## config.mk

```make
export PLATFORM = ihp-sg13g2
export DESIGN_NAME = march_bist_ctrl
export DESIGN_NICKNAME = d
export VERILOG_FILES = /design/src/rtl/march_bist_ctrl.sv
export SDC_FILE = /design/constraint.sdc
export NUM_CORES = 1
export LEC_CHECK = 0
export ABC_CLOCK_PERIOD_IN_PS = 2300
export BUFFER_PORTS_ARGS = -buffer_cell sg13g2_buf_2
export CAP_MARGIN = 30
export CORE_UTILIZATION = 50
export DETAILED_ROUTE_END_ITERATION = 7
export PLACE_DENSITY = 0.73
export SLEW_MARGIN = 0
export SYNTH_ARGS = -nofsm -noshare
export SYNTH_HDL_FRONTEND = slang
export SYNTH_SLANG_ARGS = --single-unit
```

## constraint.sdc

```tcl
create_clock -name clk -period 2.3 [get_ports clk]
set_input_delay 0.69 -clock clk [delete_from_list [all_inputs] [get_ports clk]]
set_output_delay 0.69 -clock clk [all_outputs]
set_load 0.02 [all_outputs]
```

## src/rtl/march_bist_ctrl.sv

```systemverilog
`default_nettype none
// ============================================================================
//  Module   : march_bist_ctrl
//  Purpose  : March C- memory BIST controller. Sequences the six March C-
//             elements over addresses 0..LAST_ADDR, drives the memory command
//             bus, compares read data (2-cycle read latency) against the
//             expected background and captures the first mismatch.
//  Ports    : clk, rst         - clock (rising edge), async active-high reset
//             start            - request one test (ignored while busy)
//             busy, done       - test in progress / finished (done sticky)
//             fail, fail_*     - sticky mismatch flag and first-mismatch info
//             write_read       - memory command, 1 = write, 0 = read
//             address, wdata   - memory address and write data
//             rdata            - memory read data (valid 2 cycles after read)
//  Revision : 1.0 - initial release
// ============================================================================
module march_bist_ctrl #(
  parameter int DATA_WIDTH = 8,
  parameter int ADDR_WIDTH = 4,
  parameter int LAST_ADDR  = 2**ADDR_WIDTH-1
) (
  input  logic                  clk,
  input  logic                  rst,
  input  logic                  start,
  output logic                  busy,
  output logic                  done,
  output logic                  fail,
  output logic [2:0]            fail_elem,
  output logic [ADDR_WIDTH-1:0] fail_addr,
  output logic [DATA_WIDTH-1:0] fail_exp,
  output logic [DATA_WIDTH-1:0] fail_data,
  output logic                  write_read,
  output logic [ADDR_WIDTH-1:0] address,
  output logic [DATA_WIDTH-1:0] wdata,
  input  logic [DATA_WIDTH-1:0] rdata
);

  localparam logic [2:0] c_st_idle  = 3'd0;
  localparam logic [2:0] c_st_setup = 3'd1;
  localparam logic [2:0] c_st_run   = 3'd2;
  localparam logic [2:0] c_st_drain = 3'd3;
  localparam logic [2:0] c_st_done  = 3'd4;

  localparam logic [2:0] c_last_elem = 3'd5;
  localparam logic [ADDR_WIDTH-1:0] c_last_addr = ADDR_WIDTH'(LAST_ADDR);

  // Sequencer state
  logic [2:0]            r_state;
  logic [2:0]            r_elem;
  logic [ADDR_WIDTH-1:0] r_addr;
  logic                  r_phase;   // two-op elements: 0 = read slot, 1 = write slot
  logic                  r_drain;   // DRAIN cycle counter (2 cycles)

  logic [2:0]            w_state_nxt;
  logic [2:0]            w_elem_nxt;
  logic [ADDR_WIDTH-1:0] w_addr_nxt;
  logic                  w_phase_nxt;
  logic                  w_drain_nxt;

  // Per-element decode
  logic                  w_two_op;
  logic                  w_down;
  logic                  w_nxt_down;
  logic                  w_at_last;
  logic                  w_is_write;
  logic                  w_rd_issue;
  logic                  w_accept;
  logic [DATA_WIDTH-1:0] w_bg_wr;
  logic [DATA_WIDTH-1:0] w_exp_rd;

  // Read-compare pipeline, two stages to match the memory read latency
  logic                  r_p1_vld, r_p2_vld;
  logic [DATA_WIDTH-1:0] r_p1_exp, r_p2_exp;
  logic [ADDR_WIDTH-1:0] r_p1_addr, r_p2_addr;
  logic [2:0]            r_p1_elem, r_p2_elem;
  logic                  w_mismatch;

  // M1..M4 are read+write elements; M0 is write-only and M5 is read-only.
  assign w_two_op   = (r_elem >= 3'd1) && (r_elem <= 3'd4);
  assign w_down     = (r_elem == 3'd3) || (r_elem == 3'd4);
  // Direction of the element that follows the current one.
  assign w_nxt_down = (r_elem == 3'd2) || (r_elem == 3'd3);
  assign w_at_last  = w_down ? (r_addr == '0) : (r_addr == c_last_addr);
  // Write background: ones for M1 (w1) and M3 (w1), zeros otherwise.
  assign w_bg_wr    = {DATA_WIDTH{(r_elem == 3'd1) || (r_elem == 3'd3)}};
  // Read expectation: ones for M2 (r1) and M4 (r1), zeros otherwise.
  assign w_exp_rd   = {DATA_WIDTH{(r_elem == 3'd2) || (r_elem == 3'd4)}};
  assign w_is_write = w_two_op ? r_phase : (r_elem == 3'd0);
  assign w_rd_issue = (r_state == c_st_run) && !w_is_write;
  assign w_accept   = start && ((r_state == c_st_idle) || (r_state == c_st_done));
  assign w_mismatch = r_p2_vld && (rdata != r_p2_exp);

  // --------------------------------------------------------------------------
  // State register
  // --------------------------------------------------------------------------
  always_ff @(posedge clk or posedge rst) begin
    if (rst) begin
      r_state <= c_st_idle;
      r_elem  <= 3'd0;
      r_addr  <= '0;
      r_phase <= 1'b0;
      r_drain <= 1'b0;
    end else begin
      r_state <= w_state_nxt;
      r_elem  <= w_elem_nxt;
      r_addr  <= w_addr_nxt;
      r_phase <= w_phase_nxt;
      r_drain <= w_drain_nxt;
    end
  end

  // --------------------------------------------------------------------------
  // Next-state logic
  // --------------------------------------------------------------------------
  always_comb begin
    w_state_nxt = r_state;
    w_elem_nxt  = r_elem;
    w_addr_nxt  = r_addr;
    w_phase_nxt = r_phase;
    w_drain_nxt = r_drain;
    case (r_state)
      c_st_idle, c_st_done: begin
        if (start) begin
          w_state_nxt = c_st_setup;
          w_elem_nxt  = 3'd0;
          w_addr_nxt  = '0;
          w_phase_nxt = 1'b0;
        end
      end
      c_st_setup: begin
        // Address was already loaded with the element's first address.
        w_state_nxt = c_st_run;
        w_phase_nxt = 1'b0;
      end
      c_st_run: begin
        if (w_two_op && !r_phase) begin
          w_phase_nxt = 1'b1;
        end else begin
          w_phase_nxt = 1'b0;
          if (w_at_last) begin
            if (r_elem == c_last_elem) begin
              w_state_nxt = c_st_drain;
              w_drain_nxt = 1'b0;
            end else begin
              w_state_nxt = c_st_setup;
              w_elem_nxt  = r_elem + 3'd1;
              w_addr_nxt  = w_nxt_down ? c_last_addr : '0;
            end
          end else begin
            w_addr_nxt = w_down ? (r_addr - 1'b1) : (r_addr + 1'b1);
          end
        end
      end
      c_st_drain: begin
        if (r_drain) w_state_nxt = c_st_done;
        else         w_drain_nxt = 1'b1;
      end
      default: w_state_nxt = c_st_idle;
    endcase
  end

  // --------------------------------------------------------------------------
  // Output logic
  // --------------------------------------------------------------------------
  always_comb begin
    busy       = 1'b0;
    done       = 1'b0;
    write_read = 1'b0;
    address    = '0;
    wdata      = '0;
    case (r_state)
      c_st_setup: begin
        // Write data is presented here, a cycle ahead of the first write,
        // because the memory samples write data one cycle late.
        busy    = 1'b1;
        address = r_addr;
        wdata   = w_bg_wr;
      end
      c_st_run: begin
        busy       = 1'b1;
        address    = r_addr;
        wdata      = w_bg_wr;
        write_read = w_is_write;
      end
      c_st_drain: begin
        busy  = 1'b1;
        wdata = w_bg_wr;
      end
      c_st_done: begin
        done = 1'b1;
      end
      default: ;
    endcase
  end

  // --------------------------------------------------------------------------
  // Read-compare pipeline: carries expected word, address and element along
  // with the read until its data returns on rdata.
  // --------------------------------------------------------------------------
  always_ff @(posedge clk or posedge rst) begin
    if (rst) begin
      r_p1_vld  <= 1'b0;
      r_p1_exp  <= '0;
      r_p1_addr <= '0;
      r_p1_elem <= 3'd0;
      r_p2_vld  <= 1'b0;
      r_p2_exp  <= '0;
      r_p2_addr <= '0;
      r_p2_elem <= 3'd0;
    end else begin
      r_p1_vld  <= w_rd_issue;
      r_p1_exp  <= w_exp_rd;
      r_p1_addr <= r_addr;
      r_p1_elem <= r_elem;
      r_p2_vld  <= r_p1_vld;
      r_p2_exp  <= r_p1_exp;
      r_p2_addr <= r_p1_addr;
      r_p2_elem <= r_p1_elem;
    end
  end

  // --------------------------------------------------------------------------
  // First-mismatch capture; cleared only by an accepted start or reset.
  // --------------------------------------------------------------------------
  always_ff @(posedge clk or posedge rst) begin
    if (rst) begin
      fail      <= 1'b0;
      fail_elem <= 3'd0;
      fail_addr <= '0;
      fail_exp  <= '0;
      fail_data <= '0;
    end else if (w_accept) begin
      fail      <= 1'b0;
      fail_elem <= 3'd0;
      fail_addr <= '0;
      fail_exp  <= '0;
      fail_data <= '0;
    end else if (w_mismatch && !fail) begin
      fail      <= 1'b1;
      fail_elem <= r_p2_elem;
      fail_addr <= r_p2_addr;
      fail_exp  <= r_p2_exp;
      fail_data <= rdata;
    end
  end

endmodule
`default_nettype wire

```

# Word level (Yosys, flattened, before mapping)
# Index checks and enable logic that the tools add are counted.
dict set report word_totals {
  register_bits 54
  input_bits 11
  out_inout_bits 39
  wordCells 112
}
dict set report classes {
  n_addsub 3
  order_cmp 2
  eq_ne 18
  n_mux 42
  reduce_logical 29
}
# cell count
set op_table {}
lappend op_table {{$mux W8} 5}
lappend op_table {{$mux W4} 9}
lappend op_table {{$mux W3} 10}
lappend op_table {{$eq A3 B2 Y1 const B} 4}
lappend op_table {{$mux W1} 12}
lappend op_table {{$pmux W3 S4} 1}
lappend op_table {{$reduce_and A4 Y1} 3}
lappend op_table {{$ne A2 B2 Y1 const B} 5}
lappend op_table {{$eq A3 B3 Y1 const B} 3}
lappend op_table {{$ne A8 B8 Y1} 1}
lappend op_table {{$pmux W4 S2} 1}
lappend op_table {{$eq A3 B1 Y1 const B} 2}
lappend op_table {{$logic_and A1 B1 Y1} 6}
lappend op_table {{$logic_not A3 Y1} 2}
lappend op_table {{$pmux W3 S2} 1}
lappend op_table {{$reduce_bool A2 Y1} 3}
lappend op_table {{$logic_or A1 B1 Y1} 5}
lappend op_table {{$reduce_and A5 Y1} 1}
lappend op_table {{$add A4 B1 Y4 const B} 1}
lappend op_table {{$eq A4 B4 Y1 const B} 1}
lappend op_table {{$logic_not A4 Y1} 1}
lappend op_table {{$reduce_or A2 Y1} 2}
lappend op_table {{$sub A4 B1 Y4 const B} 1}
lappend op_table {{$add A3 B1 Y3 const B} 1}
lappend op_table {{11 further kinds} 13}

# Depth between registers and ports, before layout
# Gate-level depths: netlist of the first run.
dict set report depth {
  word_depth 7
  depth_mapped 8
  depth_no_buf 6
}

# Worst setup path after synthesis of the first run
# No wires, ideal clock.
dict set report synth_path {
  path_type {register to output}
  startpoint {register r_elem[0]}
  endpoint {output port wdata[1]}
  arrival_time_ps 1165
  required_time_ps 1610
  setup_slack_ps 445
  stages_incl_launch_ff 5
  n_path_buf 2
  cell_sequence {dfrbpq_1 -> buf_4 -> inv_1 -> nor4_1 -> buf_1}
}
dict set report synth_between {
  elab_chain_len 3
  elab_cells_between_ends 4
  classes_between {eq/ne (2); mux (1); reduce/logical (1)}
}
# element line
set synth_rtl {}
lappend synth_rtl {{start, declared} 49} ;# logic [2:0] r_elem;
lappend synth_rtl {{start signal, assigned} 105} ;# r_elem <= w_elem_nxt;
lappend synth_rtl {{$eq A3 B1 Y1 or $eq A3 B2 Y1 (tied branches)} 85} ;# assign w_bg_wr = {DATA_WIDTH{(r_elem == 3'd1) || (r_elem == 3'd3)}};
lappend synth_rtl {{$logic_or A1 B1 Y1 (*)} 85}
lappend synth_rtl {{$mux W8 (*)} 171} ;# case (r_state)
lappend synth_rtl {{end, declared} 34} ;# output logic [DATA_WIDTH-1:0] wdata,
# Every way passes the cells marked *; elsewhere a longest branch is shown, timed or not.

# Final worst setup path of the first run
dict set report layout_path {
  startpoint {register r_state[1]}
  endpoint {output port wdata[3]}
}
dict set report layout_between {
  elab_chain_len 3
  elab_cells_between_ends 5
  classes_between {eq/ne (3); mux (1); reduce/logical (1)}
}
# element line
set layout_rtl {}
lappend layout_rtl {{start, declared} 48} ;# logic [2:0] r_state;
lappend layout_rtl {{start signal, assigned} 98} ;# r_state <= c_st_idle;
lappend layout_rtl {{start signal, assigned} 104} ;# r_state <= w_state_nxt;
lappend layout_rtl {{$eq A3 B2 Y1 or $eq A3 B1 Y1 (tied branches)} 171}
lappend layout_rtl {{$reduce_or A3 Y1 (no source line) (*)} -}
lappend layout_rtl {{$mux W8 (*)} 171}
# Marked as above.

==> flow_summary.json, run 1 <==
{
  "syn_inst": 247,
  "row_count": 23,
  "ys_warn_count": 1,
  "final-max-slew-violation-count": 0,
  "core_um2": 7890,
  "clk_latency_ns": 0.22,
  "cp_cell_sequence": "nor2_1 > nor4_1 > buf_2",
  "die_area_um2": 15900,
  "grtUsagemetal2_pct": 15.8,
  "fanout_violations": 0,
  "routed_wl_mm": 6.52,
  "rsz0062_at_grt": "no",
  "outcome": "finished, final reports clean",
  "syn_to_final_growth_pct": 12.0,
  "post_cts_resized": 0,
  "nWellTaps": 0,
  "peakVddDrop_mv": 3.16,
  "critical_path.max_fanout": 8,
  "period_needed_ns": 1.96,
  "die_w_um": 126,
  "reg2reg_slack_ns": 0.93,
  "finalHoldViolations": 0,
  "antenna_found_initial": 0,
  "drt-initial-drc-count": 98,
  "syn_nets": 258,
  "cts_tree": "done",
  "worst_setup_path_start_kind": "flop",
  "grt_max_degree": 9,
  "mostFrequentLayoutCell": "buf_2",
  "p_per_area_nw_per_um2": 539,
  "io_buffers": 49,
  "grt_pass1_wl_mm": 10.6,
  "ys_seq_area_share_pct": 55.6,
  "slew_headroom_pct": 79.9,
  "whs_ns": 0.195,
  "drcViolationCount": 0,
  "layout-drive-gt1-share_pct": 22.3,
  "post-cts-setup-buffers": 0,
  "final_net_count": 317,
  "clock_sinks": 47,
  "yosysUniqueCellTypes": 33,
  "antennaDiodeCount": 0,
  "hold_path_class": "flop to flop",
  "drt_pass1_iterations": 4,
  "p_leak_nw": 227,
  "grtUsagemetal4_pct": 0,
  "mostFrequentLayoutCells": "49 x buf_2, 47 x dfrbpq_1, 45 x nand2_1",
  "grt_busiest_layer": "Metal2",
  "initial_core_util_pct": 52.5,
  "vias": 1774,
  "cts_inserted_buffers": 9,
  "wl_per_cell_um": 21.4,
  "crit_path_max_incr_delay_ns": 0.42,
  "clock_skew_ns": 0.00514,
  "ctsHoldBuffers": 0,
  "io_pins": 50,
  "overflow": 0,
  "setup_violations": 0,
  "synth_area_per_cell_um2": 16.8,
  "cpMaxStageDelayCell": "nor4_1",
  "worstPathArrival_ns": 1.27,
  "gp_congestion": 0.556,
  "dieHeight_um": 126,
  "cp-end-kind": "output pin",
  "fin_crit_sh_pct": 85.4,
  "dp_hpwl_mm": 5.07,
  "clock.fmax_mhz": 509,
  "clockRootBuffer": "buf_4",
  "fill_cells": 421,
  "crit_required_ns": 1.61,
  "fin_tns_setup_ns": 0,
  "first_global_vias": 1715,
  "h-tree-depth": 3,
  "synth.cell_area_um2": 4140,
  "routed_via_density": 5.82,
  "detail-route-antenna-nets": 0,
  "crit_type": "flop to output pin",
  "cts.clk_slew.worst_paths_ns": 0.05,
  "metal3_usage_pct": 8.61,
  "clockBufferDepth": 2,
  "ys_ff_latch": 47,
  "track_usage_pct": 5.88,
  "worstMarginPinSlew_ns": 0.504,
  "drv_cap": 0,
  "synthFlopType": "dfrbpq_1"
}
==> flip-flops by register name, indices dropped and copies added, names as in the netlist, 4 cells and up <==
| name | count |
|---|---|
| r_addr | 4 |
| fail_data | 8 |
| fail_addr | 4 |
| r_p1_addr | 4 |
| r_p2_addr | 4 |
==> power breakdown <==
part,total [mW],internal (mW),switching [mW]
clock network,0.305,0.145,0.160
registers,1.49,1.40,0.0845
logic,0.709,0.274,0.435
==> through the flow <==
stage	worst slack, ns	power, mW	cells	cell area, um2	util (%)
2_1_floorplan	0.445	1.99	247	4140	-
3_3_place_gp	0.632	2.20	295	4510	57.1
3_5_place_dp	0.584	2.21	295	4510	57.1
4_1_cts	0.324	2.52	305	4640	58.8
5_1_grt	0.136	2.63	305	4640	58.8
6_report	0.335	2.50	305	4640	58.8
==> synthesized netlist by cell type, types with 2 or more instances <==
library cell  instances  area, um2
nand2_1              45        327
and2_1                5       45.4
nor2b_2               3       38.1
nand3_1               5       45.4
buf_2                 2       18.1
o21ai_1              16        145
nand2b_1              4       36.3
nand4_1               4       43.5
or2_1                 3       27.2
mux2_1                2       36.3
xnor2_1               3       43.5
a221oi_1              2       29.0
nor2_1               14        102
buf_8                 3       70.8
nand3b_1              3       38.1
nor3_1                9       81.6
buf_1                17        123
buf_4                 3       43.5
inv_1                11       59.9
a21oi_1              23        209
a22oi_1               5       54.2
a21o_1                2       25.4
dfrbpq_1             47       2300
nor4_1                3       32.7
nor2_2                4       43.5
nor2b_1               2       18.1
==> logic make-up (layout without fill, tap and decap cells) <==
| kind of cell | after synthesis | count (layout) | share of synthesized area (%) |
|---|---|---|---|
| compound gates | 49 | 49 | 11.5 |
| mux | 3 | 3 | 1.36 |
| buf+inv | 36 | 94 | 7.62 |
| xor+xnor | 3 | 3 | 1.05 |
| simple gates | 109 | 109 | 22.9 |
| flops | 47 | 47 | 55.6 |
==> final cells by class <==
| class | count | area [um2] | share of cell area (%) |
|---|---|---|---|
| flip-flops and latches | 47 | 2300 | 49.6 |
| multi-input cells | 164 | 1520 | 32.8 |
| repair buffers | 73 | 619 | 13.3 |
| clock buffers | 9 | 131 | 2.81 |
| inverters | 11 | 59.9 | 1.29 |
| clock inverters | 1 | 5.44 | 0.117 |
==> layer usage <==
metal | routed length (um) | up-vias
Metal2 | 3600 | 781
Metal1 | - | 974
Metal5 | 0 | -
Metal3 | 2870 | 19
Metal4 | 55 | 0
==> path summary, 6_finish.rpt <==
| check | startpoint | to | cells after the start |
|---|---|---|---|
| max reg2reg | r_state[1]$_DFFE_PP0P_ | r_elem[1]$_DFFE_PP0P_ | 7 |
| max in group asynchronous | rst | r_addr[2]$_DFFE_PP0P_ | 4 |
| min | r_p1_addr[2]$_DFF_PP0_ | r_p2_addr[2]$_DFF_PP0_ | 0 |
| min in group asynchronous | rst | r_p2_addr[3]$_DFF_PP0_ | 2 |
| max | r_state[1]$_DFFE_PP0P_ | wdata[3] | 3 |
| min reg2reg | r_p1_addr[2]$_DFF_PP0_ | r_p2_addr[2]$_DFF_PP0_ | 0 |
==> critical path, delay by kind of cell, from the launching register on <==
family        cells  cell delay (ns)
simple gates      2             0.56
flops             1             0.27
buf+inv           1             0.22
No activity file was read; power rests on OpenSTA's default activity.
==> run 2, diff against run 1 <==
- CTS_BUF_LIST: unset -> sg13g2_buf_8
==> run 2 against run 1 <==
Effect of this change:
- wire length about the same
- global-route usage about the same
- count of clock-buffer cells in the layout unchanged
- register-to-register slack about the same
- non-clock buffer count unchanged
- cell count is the same
- setup slack improved by 0.057 ns
- via count decreased by 0.79%
- first-iteration DRC count decreased by 5.1%
- critical path depth unchanged
- sequential power barely moved
- largest cell class unchanged
- largest power group unchanged
==> flow_summary.json, run 2 (synthesis gave the netlist of run 1 again) <==
{
  "wl_per_cell_um": 21.4,
  "cp-end-kind": "output pin",
  "top_register": "fail_data",
  "antennaDiodeCount": 0,
  "post-cts-setup-buffers": 0,
  "clock.fmax_mhz": 524,
  "setup_violations": 0,
  "overflow": 0,
  "place_ws_ns": 0.584,
  "first_global_vias": 1693,
  "clk_latency_ns": 0.17,
  "clockBufferDepth": 2,
  "fin_ws_ns": 0.392,
  "clock_skew_ns": 0.00370,
  "post_cts_resized": 0,
  "initial_core_util_pct": 52.5,
  "mostFrequentLayoutCells": "49 x buf_2, 47 x dfrbpq_1, 45 x nand2_1",
  "largest_reg_flops": 8,
  "cts.clk_slew.worst_paths_ns": 0.03,
  "routed_via_density": 5.77,
  "worstPathArrival_ns": 1.22,
  "fanout_violations": 0,
  "final_net_count": 317,
  "hold_path_class": "flop to flop",
  "final_area_um2": 4720,
  "post_dp_cell_area_um2": 4510,
  "critical_path.max_fanout": 8,
  "outcome": "finished, final reports clean",
  "track_usage_pct": 5.93,
  "drv_cap": 0,
  "worst_setup_path_start_kind": "flop",
  "mostFrequentLayoutCell": "buf_2",
  "io_pins": 50,
  "drcViolationCount": 0,
  "layout-drive-gt1-share_pct": 22.3,
  "p_leak_nw": 226,
  "rsz0062_at_grt": "no",
  "die_w_um": 126,
  "h-tree-depth": 3,
  "cts_tree": "done",
  "nWellTaps": 0,
  "crit_required_ns": 1.61,
  "slew_headroom_pct": 79.9,
  "routed_wl_mm": 6.52,
  "period_needed_ns": 1.91,
  "dp_hpwl_mm": 5.07,
  "crit_type": "flop to output pin",
  "fin_tns_setup_ns": 0,
  "dieHeight_um": 126,
  "detail-route-antenna-nets": 0,
  "core_um2": 7890,
  "finalPower_mw": 2.68,
  "die_area_um2": 15900,
  "ctsHoldBuffers": 0,
  "fin_crit_sh_pct": 82.9,
  "clockRootBuffer": "buf_8",
  "worstMarginPinSlew_ns": 0.504,
  "row_count": 23,
  "io_buffers": 49,
  "drt-initial-drc-count": 93,
  "syn_to_final_growth_pct": 14.0,
  "final_core_util_pct": 59.9,
  "gp_congestion": 0.556,
  "drt_pass1_iterations": 4,
  "clock_sinks": 47,
  "vias": 1760,
  "grt_pass1_wl_mm": 10.6,
  "whs_ns": 0.191,
  "dp_cells": 295,
  "fin_cells": 305,
  "grt_max_degree": 9,
  "cts_inserted_buffers": 9,
  "final-max-slew-violation-count": 0,
  "antenna_found_initial": 0,
  "p_per_area_nw_per_um2": 566,
  "finalHoldViolations": 0,
  "peakVddDrop_mv": 3.27
}
==> run 2: final timing paths <==
kind | start | end | slack, ns | depth (start not counted)
min reg2reg | r_p1_addr[2]$_DFF_PP0_ | r_p2_addr[2]$_DFF_PP0_ | 0.19 | 0
max in group asynchronous | rst | r_addr[2]$_DFFE_PP0P_ | 0.93 | 4
max | r_state[1]$_DFFE_PP0P_ | wdata[3] | 0.39 | 3
min | r_p1_addr[2]$_DFF_PP0_ | r_p2_addr[2]$_DFF_PP0_ | 0.19 | 0
min in group asynchronous | rst | r_p2_addr[3]$_DFF_PP0_ | 0.85 | 2
max reg2reg | r_elem[1]$_DFFE_PP0P_ | r_addr[1]$_DFFE_PP0P_ | 0.93 | 8
==> run 2: critical path: stages, from the launching register on <==
cell and delay, ns:
dfrbpq_1 0.26, nor2_1 0.14, nor4_1 0.42, buf_2 0.22
==> run 2: final cells by class <==
cell class / count / area [um2]
Inverter: 11 / 59.9
Clock inverter: 1 / 5.44
Clock buffer: 9 / 212
Timing Repair Buffer: 73 / 619
Fill cell: 412 / 3160
Multi-Input combinational cell: 164 / 1520
Sequential cell: 47 / 2300
==> run 2: routing by layer <==
metal,routed length [um],global-route usage [%],part of all wire [%]
Metal2,3610,15.5,55
Metal3,2860,8.97,44
Metal4,55,0,0.84
Metal5,0,0,0
==> run 2: where the power goes <==
| part | total, mW | switching (mW) | internal [mW] |
|---|---|---|---|
| sequential | 1.49 | 0.0852 | 1.41 |
| combinational | 0.708 | 0.434 | 0.274 |
| clock | 0.474 | 0.186 | 0.288 |
==> run 3, diff against run 2 <==
- ABC_CLOCK_PERIOD_IN_PS: 2300 -> 2000
- clock period: 2.3 -> 2 ns (I/O delays scaled with it)
==> run 3 against run 2 <==
Effect of this change:
- sequential power increased by 15%
- cell count is 0.33% higher
- first-iteration DRC count increased by 4.3%
- register-to-register slack lost 0.31 ns
- clock power rose by 16%
- sequential share of layout area decreased by 0.075 points
==> flow_summary.json, run 3 (synthesis gave the netlist of run 1 again) <==
{
  "power.share.sequential_pct": 55.7,
  "drv_cap": 0,
  "ctsHoldBuffers": 0,
  "clk_latency_ns": 0.17,
  "detail-route-antenna-nets": 0,
  "crit_required_ns": 1.40,
  "cp_cell_sequence": "nor2_1 > nor4_1 > buf_2",
  "layout-drive-gt1-share_pct": 22.2,
  "regToRegStartpoint": "r_elem[1]$_DFFE_PP0P_",
  "routed_wl_mm": 6.57,
  "clockRootBuffer": "buf_8",
  "wl_per_cell_um": 21.5,
  "largest_reg_flops": 8,
  "clock_sinks": 47,
  "min_delay_worst_endpoint": "r_p2_exp[0]$_DFF_PP0_",
  "reg2reg_to": "r_addr[1]$_DFFE_PP0P_",
  "period_needed_ns": 1.79,
  "r2r_cells": 8,
  "outcome": "finished, final reports clean",
  "place_ws_ns": 0.379,
  "final_net_count": 318,
  "post_dp_cell_area_um2": 4510,
  "antennaDiodeCount": 0,
  "hold_path_class": "flop to flop",
  "peakVddDrop_mv": 4.39,
  "io_pins": 50,
  "initial_core_util_pct": 52.5,
  "holdCritStartpoint": "r_p1_exp[0]$_DFF_PP0_",
  "mostFrequentLayoutCells": "49 x buf_2, 47 x dfrbpq_1, 45 x nand2_1",
  "final-max-slew-violation-count": 0,
  "dieHeight_um": 126,
  "clock.fmax_mhz": 558,
  "core_um2": 7890,
  "finalHoldViolations": 0,
  "first_global_vias": 1774,
  "clock_skew_ns": 0.00414,
  "fill_cells": 437,
  "track_usage_pct": 5.99,
  "slew_headroom_pct": 81.2,
  "setup_violations": 0,
  "mostFrequentLayoutCell": "buf_2",
  "dp_hpwl_mm": 5.13,
  "worstPathArrival_ns": 1.19,
  "crit_path_max_incr_delay_ns": 0.40,
  "clockBufferDepth": 2,
  "gp_congestion": 0.556,
  "worst_setup_path_start_kind": "flop",
  "intPower_mw": 2.27,
  "swShare_pct": 26.3,
  "grt_pass1_wl_mm": 10.7,
  "row_count": 23,
  "p_per_area_nw_per_um2": 650,
  "cpMaxStageDelayCell": "nor4_1",
  "rsz0062_at_grt": "no",
  "fin_crit_sh_pct": 89.6,
  "top_register": "fail_data",
  "p_leak_nw": 220,
  "nWellTaps": 0,
  "io_buffers": 49,
  "routed_via_density": 5.77,
  "power_frac_comb_pct": 26.4,
  "antenna_found_initial": 0,
  "drt_pass1_iterations": 4,
  "clockPowerShare_pct": 17.9,
  "cts.clk_slew.worst_paths_ns": 0.03,
  "overflow": 0,
  "cp-end-kind": "output pin",
  "p_switching_mw": 0.808,
  "fin_ws_ns": 0.207,
  "drt-initial-drc-count": 97,
  "fin_tns_setup_ns": 0,
  "final_area_um2": 4730,
  "critical_path.max_fanout": 8,
  "post_cts_resized": 0,
  "reg2reg_slack_ns": 0.62,
  "cts_inserted_buffers": 9,
  "crit_type": "flop to output pin",
  "fanout_violations": 0,
  "final_core_util_pct": 60.0,
  "hold_depth": 0,
  "cts_tree": "done",
  "die_w_um": 126,
  "syn_to_final_growth_pct": 14.2,
  "post-cts-setup-buffers": 0,
  "vias": 1766,
  "die_area_um2": 15900,
  "worstMarginPinSlew_ns": 0.471,
  "h-tree-depth": 3,
  "grt_max_degree": 9,
  "drcViolationCount": 0
}
[run 3: changes by cell type in the layout (fill, tap and decap cells not counted), sizes merged]
| cell | change |
|---|---|
| buf | +1 |
[run 3: critical path, delay by kind of cell, from the launching register on]
kind          cells  cell delay [ns]
simple gates      2             0.54
flops             1             0.26
buf+inv           1             0.22
[run 3: stage by stage]
stage / cells / power [mW] / hold WS, ns
after floorplan: 247 / 2.29 / 0.184
after global placement: 296 / 2.53 / 0.184
after detailed placement: 296 / 2.55 / 0.184
after CTS: 306 / 3.10 / 0.188
after global routing: 306 / 3.24 / 0.190
final: 306 / 3.07 / 0.189
[run 3: per-layer routing]
layer   up-vias  wire, um  track usage (%)
Metal2      775      3550             15.4
Metal1      975         -                -
Metal5        -         0                0
Metal4        0        58                0
Metal3       16      2960             9.29
[run 3: power by group through the flow]
stage / sequential [mW] / combinational [mW] / clock (mW)
3_3_place_gp: 1.72 / 0.808 / 0
4_1_cts: 1.71 / 0.824 / 0.565
6_report: 1.71 / 0.812 / 0.551
5_1_grt: 1.73 / 0.906 / 0.598
2_1_floorplan: 1.75 / 0.537 / 0
3_5_place_dp: 1.73 / 0.820 / 0
[run 3: layout make-up]
cell class                      instances  area (um2)  area share (%)
Timing Repair Buffer                   74         626            13.2
Clock buffer                            9         212            4.49
Multi-Input combinational cell        164        1520            32.2
Clock inverter                          1        5.44           0.115
Inverter                               11        59.9            1.27
Sequential cell                        47        2300            48.7
[run 3: how the worst max path moves through the flow]
stage                      startpoint                        to  depth (start not counted)
2_1_floorplan   r_elem[0]$_DFFE_PP0P_                  wdata[1]                          4
3_3_place_gp                 rdata[0]  fail_data[3]$_DFFE_PP0P_                          8
3_5_place_dp   r_state[1]$_DFFE_PP0P_                  wdata[4]                          3
4_1_cts        r_state[1]$_DFFE_PP0P_                  wdata[4]                          3
5_1_grt        r_state[1]$_DFFE_PP0P_                  wdata[4]                          3
6_report       r_state[1]$_DFFE_PP0P_                  wdata[3]                          3
